===== config.mk =====
export PLATFORM = asap7
export DESIGN_NAME = reg_file_example
export DESIGN_NICKNAME = d
export VERILOG_FILES = /design/src/rtl/reg_file_pkg.sv /design/src/rtl/reg_file_example.sv
export SDC_FILE = /design/constraint.sdc
export NUM_CORES = 1
export LEC_CHECK = 0
export BUFFER_PORTS_ARGS = -buffer_cell BUFx2_ASAP7_75t_R
export CORE_UTILIZATION = 61
export CORNER = WC
export CTS_CLUSTER_DIAMETER = 25
export DETAILED_ROUTE_END_ITERATION = 8
export PLACE_DENSITY = 0.79
export SYNTH_ARGS = -nofsm -noshare
export SYNTH_HDL_FRONTEND = slang
export SYNTH_SLANG_ARGS = --single-unit

===== constraint.sdc =====
# times in ps, capacitances in fF
create_clock -name clk -period 325 [get_ports clk]
set_input_delay 32.5 -clock clk [delete_from_list [all_inputs] [get_ports clk]]
set_output_delay 32.5 -clock clk [all_outputs]
set_load 2 [all_outputs]

===== src/rtl/reg_file_pkg.sv =====
// -----------------------------------------------------------------------------
// reg_file_pkg
// Shared defaults and types for the register-file slice.
//   DATA_W   : default register / data-port width in bits
//   ADDR_W   : default address width
//   NUM_REGS : register count implied by ADDR_W (2**ADDR_W)
//   addr_t   : address type at the default width
//   data_t   : data type at the default width
// -----------------------------------------------------------------------------
package reg_file_pkg;

  localparam int DATA_W   = 8;
  localparam int ADDR_W   = 4;
  localparam int NUM_REGS = 2 ** ADDR_W;

  typedef logic [ADDR_W-1:0] addr_t;
  typedef logic [DATA_W-1:0] data_t;

endpackage : reg_file_pkg


===== src/rtl/reg_file_example.sv =====
// -----------------------------------------------------------------------------
// reg_file_example
// NUM_REGS x DATA_W register file. It has two combinational read ports and one
// synchronous write port.
// Ports (in positional order):
//   RA1, RA2     : read addresses for data_out1 / data_out2
//   WA           : write address
//   data_in      : write data
//   clk          : clock. Writes happen on the rising edge.
//   reset        : asynchronous active-low clear of every register
//   write_enable : active-high write strobe
//   data_out1/2  : reg[RA1] / reg[RA2], with zero latency
// -----------------------------------------------------------------------------
module reg_file_example #(
  parameter int DATA_W = reg_file_pkg::DATA_W,
  parameter int ADDR_W = reg_file_pkg::ADDR_W
) (
  input  logic [ADDR_W-1:0] RA1,
  input  logic [ADDR_W-1:0] RA2,
  input  logic [ADDR_W-1:0] WA,
  input  logic [DATA_W-1:0] data_in,
  input  logic              clk,
  input  logic              reset,
  input  logic              write_enable,
  output logic [DATA_W-1:0] data_out1,
  output logic [DATA_W-1:0] data_out2
);

  localparam int NUM_REGS = 2 ** ADDR_W;

  logic [DATA_W-1:0] regs_r [NUM_REGS];
  logic              we_s;

  // The strobe compares against 1'b1 so that an unknown strobe is not
  // treated as a write in simulation.
  assign we_s = (write_enable == 1'b1);

  // Storage: reset clears the whole array. Otherwise, only the addressed
  // register loads when the strobe is active.
  always_ff @(posedge clk or negedge reset) begin
    if (!reset) begin
      regs_r <= '{default: '0};
    end else if (we_s) begin
      regs_r[WA] <= data_in;
    end
  end

  // The read ports are plain muxes with no write-through bypass. A same-address
  // write becomes visible only after the edge. Every address is in range
  // because NUM_REGS = 2**ADDR_W.
  assign data_out1 = regs_r[RA1];
  assign data_out2 = regs_r[RA2];

endmodule : reg_file_example


* Word level (Yosys, flattened, before mapping)
Cells that the tools add are included.
** Storage, ports and cells
- Register bits :: 128
- Bits in latches :: 0
- Bits in writable memories :: 0
- ROM bits :: 0
- Bits of input ports :: 23
- Memories kept :: 0
** Cells by class
- $add $sub $neg :: 0
- Multiply operators :: 0
- Divide/modulo/power cells :: 0
- $lt $le $gt $ge :: 4
- Equality and inequality tests :: 0
- Shift-type cells :: 0
- Muxes and demuxes :: 9
- Bitwise gates (word level) :: 3
- Reductions and logical operators :: 1
** Operators by type and width (number)
- 128-bit bitwise mux :: 1
- 8-bit binary-select mux with 4-bit select :: 2
- 8-bit two-way mux :: 5
- 8-bit demux with 4-bit select :: 1
- 5-bit >= comparator, second input constant :: 3
- 4-bit inverter with 5-bit output :: 3
- 5-bit by 1-bit < comparator with 1-bit output, second input constant :: 1
- 1-bit logical AND :: 1

* Logic depth before layout (Yosys ltp)
Gate-level depths: netlist (run 1).
- Word-level depth :: 6
- Mapped depth :: 7

* Worst setup path after synthesis (run 1)
Ideal clock, no wire load.
- Kind :: reg-to-output
- Start point :: register regs_r[19] (netlist bit)
- End point :: output port data_out1[3]
- Arrival time :: 263.2 ps
- Data required time :: 292.5 ps
- Setup slack :: 29.3 ps
- Cell stages (with the launch flop) :: 5
- Buffers on the path :: 0
- Path through :: DFFASRHQNx1 NAND2x1 OA211x2 OA33x2 AND2x2
** Between the ends
- Cells in the longest elaborated chain, start to end :: 3
** Ends and longest elaborated chain
- start, declared :: line reg_file_example.sv:31 : logic [DATA_W-1:0] regs_r [NUM_REGS];
- start signal, assigned by index :: line reg_file_example.sv:44 : regs_r[WA] <= data_in;
- 8-bit binary-select mux with 4-bit select :: line reg_file_example.sv:51 : assign data_out1 = regs_r[RA1];
- 8-bit two-way mux (not written as such) (2 in series) :: line reg_file_example.sv:51
- end, declared :: line reg_file_example.sv:25 : output logic [DATA_W-1:0] data_out1,
No other way between the ends. The select of a mux whose other input is x is not followed.

* Worst setup path in the final report (run 1)
- Start point :: register regs_r[19] (netlist bit)
- End point :: output port data_out2[3]
** Between the ends
- Cells in the longest elaborated chain, start to end :: 3
** Ends and longest elaborated chain
- 8-bit binary-select mux with 4-bit select :: line reg_file_example.sv:52 : assign data_out2 = regs_r[RA2];
- 8-bit two-way mux (not written as such) (2 in series) :: line reg_file_example.sv:52
- end, declared :: line reg_file_example.sv:26 : output logic [DATA_W-1:0] data_out2
No other way between the ends. The select of a mux whose other input is x is not followed.

==> results.cfg, run 1 <==
[critical_path]
worstSetupEndpointType = primary output
crit_arrival_ps = 432
r2r_cells = 5
reg2reg_to = regs_r[16]$_DFFE_PN0P_
r2r-start = regs_r[16]$_DFFE_PN0P_
r2r_slack_ps = 38
cp-start-kind = flop
setup.worst_path.start = regs_r[19]$_DFFE_PN0P_
worst-path-max-fanout = 3
path_class = flop to primary output
required_ps = 293

[cts]
cts_made_buffers = 17
path_clk_slew_ps = 24
htree_levels = 4
cts_tree = built
cts-root-buf = BUFx4
clk_latency_ps = 124
clk_path_buf_depth = 2
cts.sinks = 128

[drt]
dr_total_vias = 9599
avgRoutedWirePerCell_um = 2.21
drt-total-wl_um = 2890
viasPerCell = 7.35
route.detailed.drc = 0
drtAntennaViolNets = 0
drt_iter0_markers = 351
detail_route.first_pass.iterations = 4

[timing]
worst_slew_pin_slew_ps = 259
skew_ps = 0
fin_crit_ps = 464
rsz0062_at_grt = yes
hold_viol_final = 0
drv_slew = 0
period_share_pct = 143
slew_headroom_pct = 19.0
layout_setup_ws_ps = -139
whs_ps = 4.15
setup_viol = 16
fmax_ghz = 2.15

[die]
die_h_um = 16.1
coreArea_um2 = 193
chipWidth_um = 16.1
rows = 51
start_util_pct = 62.8
pin_count = 39
die_area_um2 = 259

[flow_run]
drv_cap = 0

[cells_and_area]
fillers = 1030
regMostFlops = regs_r
area_growth_pct = 21.1
reg_top3 = regs_r (128)
drive_gt1_share_pct = 44.8
largest_reg_flops = 128
layout.nets = 1214
diodes = 0
postLayoutCoreUtil_pct = 76.0

[synth]
ys_seq_area_share_pct = 40.0
yosysUniqueCellTypes = 26
syn-cell-area_um2 = 121
synth_top_area_share_pct = 40.0
syn_inst = 891
netlist_top_cells_area = DFFASRHQNx1 40%, NAND2x1 17%, OA211x2 12%, OA21x2 8.1%, BUFx6f 3.7%
synth_seq_cells = 128
synth_top_cell_by_area = DFFASRHQNx1
ys_warn_count = 1
avgSynthCellArea_um2 = 0.136

[global_routing]
grt_pass1_wl_um = 4520
busiest_layer = M2
grt_util_all_layers_pct = 13.7
gr-usage-m3_pct = 29.6
grt_use_m4_pct = 3.06
grt_pass1_vias = 8704
use_m2_pct = 31.1
grt-ovfl-total = 0
grt_max_degree = 38

[placed_design]
portBuffers = 38
dpl.hpwl_um = 2000
gp_congestion = 0.615

[hold_path]
min_path_type = input pin to flop
holdPathEnd = regs_r[96]$_DFFE_PN0P_
min_from = data_in[0]
hold_depth = 3

[run_status]
outcome = finished with violations
violations = setup timing

[power]
ir_worst_vdd_mv = 4.62
finalPower_w = 0.00141
power_density_mw_per_mm2 = 9590
p_leak_nw = 1460
==> Yosys cell counts <==
cell type and instances:
BUFx4f 1, AO21x1 24, BUFx12f 7, INVx3 1, NAND2x1 229, BUFx3 15, TIEHIx1 1, INVx1 68
AND4x1 8, OR4x1 5, BUFx2 33, OR3x1 33, OR2x2 4, OA21x2 96, AND3x2 1, NOR2x1 32
OR5x1 6, OA33x2 16, INVx2 3, AND2x2 8, NAND2x2 1, AND3x1 4, AO21x2 8, BUFx6f 31
OA211x2 128, DFFASRHQNx1 128
==> per-stage QoR <==
| stage | instance area (um2) | TNS, ps | setup slack, ps | std cells |
|---|---|---|---|---|
| floorplan | 127 | 0 | 29.3 | 1018 |
| global placement | 138 | -463 | -35.6 | 1235 |
| detailed placement | 138 | -474 | -38.4 | 1235 |
| CTS | 146 | -2142 | -139 | 1299 |
| global route | 147 | -2318 | -153 | 1306 |
| finish | 147 | -2125 | -139 | 1306 |
==> critical path, cell delays in order, from the launching register on <==
cell and delay, ps:
DFFASRHQNx1 100, BUFx3 37, NAND2x1 12, OA211x2 54
OR3x1 45, AND4x1 28, BUFx3 31
==> cells by family (layout without fill, tap and decap cells) <==
group | after synthesis | in the layout | synth area share (%)
AOI/OAI and AO/OA | 272 | 272 | 24.7
buffers and inverters | 159 | 345 | 11.1
DFF | 128 | 128 | 40.0
other | 1 | 128 | 0.0360
and+or+nand+nor | 331 | 331 | 24.2
==> placed cells by master (no fill, tap or decap) <==
cell / n
BUFx10: 19
AND3x1: 4
DFFASRHQNx1: 128
OR2x2: 4
AND3x2: 1
NAND2x1: 229
OA33x2: 16
AND4x1: 8
OR4x1: 5
BUFx5: 3
OA211x2: 128
OR3x1: 33
INVx5: 1
BUFx3: 16
OA21x2: 96
INVx1: 68
INVx6: 3
BUFx4: 1
INVx2: 3
BUFx8: 2
OR5x1: 6
AO21x1: 24
AO21x2: 8
BUFx6f: 49
AND2x4: 8
INVx3: 3
NOR2x1: 32
BUFx2: 174
TIEHIx1: 128
NAND2x2: 1
INVx4: 3
==> how the worst max path moves through the flow <==
stage,depth (start not counted),endpoint
after floorplan,4,data_out1[3]
after global placement,7,data_out1[4]
after detailed placement,7,data_out1[3]
after CTS,5,data_out1[3]
after global routing,6,data_out2[3]
final,6,data_out2[3]
==> cell type report <==
type	instances	area [um2]	share of cell area, %
tap	102	2.97	2.02
sequential	128	48.5	33.0
inverter	72	3.22	2.19
timing repair buffer	241	21.5	14.6
clock inverter	9	0.860	0.585
clock buffer	23	4.40	3.00
multi-input combinational	603	59.8	40.7
tie	128	5.60	3.81
==> power breakdown <==
part           total (W)  switching (W)  internal, W
Combinational   0.000499       0.000201     0.000297
Clock           0.000391       0.000160     0.000231
Sequential      0.000520      0.0000714     0.000448
Total            0.00141       0.000433     0.000975
==> what timing repair did <==
item | CTS | global route
setup buffers | 20 | 7
hold buffers | 12 | 0
setup endpoints to repair | 16 | 16
pin swaps | 89 | 20
gates resized for setup | 31 | 3
endpoints found under the hold margin | 178 | 0
==> metal layers <==
layer  up-vias  wire length [um]
M6           0                 0
M5           0                65
M1        3526                 -
M3         774              1540
M7           -                 0
M4          59               389
M2        5240               892
(Power assumes the default switching activity.)
==> run 2, diff against run 1 <==
Settings changed: PLACE_DENSITY 0.79 to not set, PLACE_DENSITY_LB_ADDON set to 0.15.
==> run 2 against run 1 <==
The run still ends with setup timing unresolved. Register-to-register slack better by 19 ps. Critical path depth down 1. Via count up 0.25%. Design area down 0.59%. Highest routed layer unchanged.
==> results.cfg, run 2 (synthesis gave the netlist of run 1 again) <==
[global_routing]
grt_util_all_layers_pct = 13.5
grt-ovfl-total = 0
grt_pass1_wl_um = 4470
grt_max_degree = 42
grt_pass1_vias = 8627

[critical_path]
crit_arrival_ps = 435
critPathTopFamily = compound AO/OA/AOI/OAI gates
slowest_delay_ps = 105
crit_slowest_cell = DFFASRHQNx1
crit_buf_inv = 1
worstSetupEndpointType = primary output
reg2reg_to = regs_r[118]$_DFFE_PN0P_
cp-start-kind = flop
path_class = flop to primary output
worstPathCellList = NAND2x1 -> OA211x2 -> OA33x2 -> AND2x4 -> BUFx6f
r2r-start = regs_r[118]$_DFFE_PN0P_
r2r_cells = 4
worst-path-max-fanout = 3
required_ps = 293
r2r_slack_ps = 56

[timing]
slew_headroom_pct = 60.9
skew_ps = 0
setup_tns_ps = -2101
worst_slew_pin_slew_ps = 125
fmax_ghz = 2.14
setup_viol = 16
layout_setup_ws_ps = -142
whs_ps = 4.70
fin_crit_ps = 467
hold_viol_final = 0
period_share_pct = 144
drv_slew = 0
rsz0062_at_grt = yes

[cts]
cts_made_buffers = 17
path_clk_slew_ps = 24
cts.sinks = 128
clk_path_buf_depth = 2
htree_levels = 4
cts-root-buf = BUFx4
clk_latency_ps = 124
cts_tree = built

[cells_and_area]
drive_gt1_share_pct = 44.6
stdcell_count = 1303
fin_area_um2 = 146
reg_top3 = regs_r (128)
area_growth_pct = 20.4
layout.nets = 1211
regMostFlops = regs_r
final_common_cell = NAND2x1
diodes = 0
largest_reg_flops = 128
layout_common_cells = 229 x NAND2x1, 175 x BUFx2, 128 x OA211x2, 128 x DFFASRHQNx1, 128 x TIEHIx1

[placed_design]
dpl.hpwl_um = 1970
placed_area_um2 = 138
place_inst = 1239
gp_congestion = 0.601
portBuffers = 38

[drt]
avgRoutedWirePerCell_um = 2.19
dr_total_vias = 9623
m4_wirelength_um = 354
route.detailed.drc = 0
viasPerCell = 7.39
wl_m3_um = 1530
wirelength_m2_um = 918
drt-total-wl_um = 2850
drtAntennaViolNets = 0
drt_iter0_markers = 325
detail_route.first_pass.iterations = 4

[power]
swShare_pct = 31.3
p_leak_nw = 1440
power_density_mw_per_mm2 = 9450
p_int_w = 0.000947
p_switching_w = 0.000432
ir_worst_vdd_mv = 4.23
finalPower_w = 0.00138
seq_power_share_pct = 37.6
clkPwrFrac_pct = 26.4
pwr-share-comb_pct = 35.9

[flow_run]
drv_cap = 0

[die]
start_util_pct = 62.8
pin_count = 39
die_h_um = 16.1
coreArea_um2 = 193
chipWidth_um = 16.1
die_area_um2 = 259
rows = 51

[run_status]
violations = setup timing
outcome = finished with violations

[hold_path]
min_path_type = input pin to flop
holdPathEnd = regs_r[105]$_DFFE_PN0P_
min_from = data_in[1]
hold_depth = 3
## run 2: changes by cell type in the layout (fill, tap and decap cells not counted)
cell | before | now
BUFx10 | 19 | 16
BUFx5 | 3 | 4
INVx3 | 3 | 4
INVx4 | 3 | 4
INVx6 | 3 | 2
BUFx2 | 174 | 175
BUFx6f | 49 | 45
INVx5 | 1 | 2
## run 2: stage by stage
stage | util, % | setup WS, ps
final | 75.6 | -142
after global placement | 71.2 | -27.9
after global routing | 75.6 | -152
after detailed placement | 71.2 | -28.8
after CTS | 75.4 | -141
after floorplan | - | 29.3
## run 2: layout make-up
class,count,area (um2)
multi-input combinational,603,59.8
sequential,128,48.5
fill,1071,47.3
timing repair buffer,238,21.0
tie,128,5.60
clock buffer,21,3.86
inverter,72,3.22
tap,102,2.97
clock inverter,11,1.01
## run 2: routing by layer
layer | global-route usage (%) | vias up | part of all wire, %
M1 | - | 3520 | -
M2 | 31.0 | 5310 | 32
M3 | 29.3 | 735 | 54
M4 | 2.79 | 58 | 12
M5 | 2.46 | 0 | 1.9
M6 | 0 | 0 | 0
M7 | 0 | - | 0
## run 2: worst register-to-register path, stage delays in order (launching register included)
cell and delay (ps):
DFFASRHQNx1 115, BUFx2 46, BUFx2 31, NAND2x1 18, OA21x2 33
## run 2: how the worst max path moves through the flow
stage	startpoint	endpoint	slack, ps	cells past startpoint
2_1_floorplan	regs_r[19]$_DFFE_PN0P_	data_out1[3]	29	4
3_3_place_gp	RA1[0]	data_out1[0]	-28	7
3_5_place_dp	RA1[0]	data_out1[0]	-29	7
4_1_cts	regs_r[21]$_DFFE_PN0P_	data_out1[5]	-141	5
5_1_grt	regs_r[21]$_DFFE_PN0P_	data_out1[5]	-152	5
6_report	regs_r[21]$_DFFE_PN0P_	data_out1[5]	-142	5
## run 2: repair_timing
| item | 4_1_cts | 5_1_grt |
|---|---|---|
| hold buffers | 12 | 0 |
| setup endpoints to repair | 16 | 16 |
| hold endpoints to repair | 169 | 0 |
| setup buffers | 15 | 5 |
| pin swaps | 78 | 32 |
## run 2: power groups by stage
stage | logic (W) | clock network [W] | registers (W)
global placement | 0.000456 | 0 | 0.000524
CTS | 0.000489 | 0.000364 | 0.000518
global route | 0.000517 | 0.000377 | 0.000524
finish | 0.000496 | 0.000365 | 0.000519
detailed placement | 0.000462 | 0 | 0.000525
floorplan | 0.000320 | 0 | 0.000526
==> run 3, diff against run 2 <==
Settings changed: REMOVE_ABC_BUFFERS set to 1.
Clock period 325 ps to 460 ps, I/O delays scaled along.
==> run 3 against run 2 <==
The flow still finishes with violations (setup timing). Register-to-register slack improved by 140 ps. Total power is 32% lower. Setup slack gained 130 ps. Critical path depth unchanged. Core utilization decreased by 4.1 points. Sequential power fell by 29%. First-iteration DRC count fell by 27%. Design area down 5.5%. Sequential cell count stayed put. Count of clock-buffer cells in the layout rose by 1. Die area did not move. Critical endpoint unchanged.
==> results.cfg, run 3 (synthesis gave the netlist of run 1 again) <==
[cts]
clk_path_buf_depth = 2
cts-root-buf = BUFx4
cts_made_buffers = 17
cts_tree = built
cts.sinks = 128
path_clk_slew_ps = 23
clk_latency_ps = 124
htree_levels = 4

[power]
power_density_mw_per_mm2 = 6830
clkPwrFrac_pct = 28.9
pwr-share-comb_pct = 31.8
p_switching_w = 0.000289
seq_power_share_pct = 39.3
swShare_pct = 30.6
p_int_w = 0.000653
ir_worst_vdd_mv = 3.44
p_leak_nw = 1280

[die]
pin_count = 39
chipWidth_um = 16.1
start_util_pct = 62.8
die_h_um = 16.1
coreArea_um2 = 193
rows = 51
die_area_um2 = 259

[timing]
skew_ps = 0
worst_slew_pin_slew_ps = 216
setup_viol = 10
slew_headroom_pct = 32.5
period_share_pct = 103
rsz0062_at_grt = yes
fin_crit_ps = 475
layout_setup_ws_ps = -15.1
fmax_ghz = 2.10
hold_viol_final = 0
setup_tns_ps = -104
drv_slew = 0

[placed_design]
portBuffers = 38
place_inst = 1112
gp_congestion = 0.573
dpl.hpwl_um = 1750

[cells_and_area]
stdcell_count = 1215
diodes = 0
final_common_cell = NAND2x1
regMostFlops = regs_r
reg_top3 = regs_r (128)
drive_gt1_share_pct = 40.3
layout_common_cells = 229 x NAND2x1, 128 x OA211x2, 128 x DFFASRHQNx1, 128 x TIEHIx1, 111 x BUFx2
largest_reg_flops = 128
area_growth_pct = 13.8
layout.nets = 1123

[drt]
drt-total-wl_um = 2760
drt_iter0_markers = 238
viasPerCell = 7.68
dr_total_vias = 9329
m4_wirelength_um = 441
drtAntennaViolNets = 0
wirelength_m2_um = 949
route.detailed.drc = 0
wl_m3_um = 1330
detail_route.first_pass.iterations = 5
avgRoutedWirePerCell_um = 2.27

[global_routing]
grt_pass1_vias = 7962
grt_util_all_layers_pct = 12.9
grt_max_degree = 69
grt_pass1_wl_um = 4260
grt-ovfl-total = 0

[flow_run]
drv_cap = 0

[critical_path]
r2r_slack_ps = 199
crit_arrival_ps = 429
worstPathCellList = NAND2x1 -> OA211x2 -> OA33x2 -> AND2x4 -> BUFx6f
cp-start-kind = flop
worst-path-max-fanout = 3
slowest_delay_ps = 105
path_class = flop to primary output
required_ps = 414
crit_slowest_cell = DFFASRHQNx1
worstSetupEndpointType = primary output

[hold_path]
min_path_type = input pin to flop

[run_status]
violations = setup timing
outcome = finished with violations
[run 3: timing repair]
| action | CTS | global route |
|---|---|---|
| endpoints found under the hold margin | 196 | 0 |
| pin swaps | 65 | 49 |
| hold buffers | 12 | 0 |
| setup buffers | 42 | 17 |
| setup endpoints to repair | 16 | 16 |
[run 3: final timing paths]
| kind | from | to | cells past startpoint |
|---|---|---|---|
| min in group asynchronous | reset | regs_r[18]$_DFFE_PN0P_ | 5 |
| setup / recovery | regs_r[85]$_DFFE_PN0P_ | data_out1[5] | 5 |
| setup reg to reg | regs_r[83]$_DFFE_PN0P_ | regs_r[83]$_DFFE_PN0P_ | 4 |
| hold reg to reg | regs_r[78]$_DFFE_PN0P_ | regs_r[78]$_DFFE_PN0P_ | 2 |
| max in group asynchronous | reset | regs_r[76]$_DFFE_PN0P_ | 5 |
| hold / removal | data_in[1] | regs_r[97]$_DFFE_PN0P_ | 3 |
[run 3: layout make-up]
class,instances,area (um2)
clock inverters,10,0.904
tie cells,128,5.60
fillers,1029,55.2
well taps,102,2.97
repair buffers,150,12.8
flip-flops and latches,128,48.5
inverters,72,3.22
clock buffers,22,4.30
multi-input cells,603,59.7
[run 3: critical path, delay by kind of cell (launching register included)]
kind / cells / cell delay (ps)
compound gates: 2 / 121
simple gates: 2 / 53
flops: 1 / 105
buf+inv: 1 / 25
[run 3: power groups by stage]
stage | clock, W | combinational (W) | sequential, W
floorplan | 0 | 0.000204 | 0.000372
global placement | 0 | 0.000252 | 0.000379
detailed placement | 0 | 0.000256 | 0.000378
CTS | 0.000273 | 0.000288 | 0.000371
global route | 0.000282 | 0.000314 | 0.000374
finish | 0.000273 | 0.000300 | 0.000371
[run 3: stage by stage]
step / utilization [%] / worst slack, ps / power [W] / area [um2] / hold slack [ps]
2_1_floorplan: - / 119 / 0.000576 / 117 / 17.8
3_3_place_gp: 65.5 / 50.6 / 0.000631 / 127 / 95.7
3_5_place_dp: 65.5 / 47.5 / 0.000634 / 127 / 95.9
4_1_cts: 70.8 / -17.7 / 0.000932 / 137 / 12.3
5_1_grt: 71.4 / -26.7 / 0.000970 / 138 / 8.64
6_report: 71.4 / -15.1 / 0.000943 / 138 / 14.2
[run 3: routing by layer]
layer | up-vias | share of wire (%) | global-route usage [%]
M7 | - | 0 | 0
M6 | 0 | 0.11 | 0
M5 | 2 | 1.2 | 1.91
M4 | 54 | 16 | 3.43
M3 | 754 | 48 | 25.2
M2 | 5175 | 34 | 32.9
M1 | 3344 | - | -
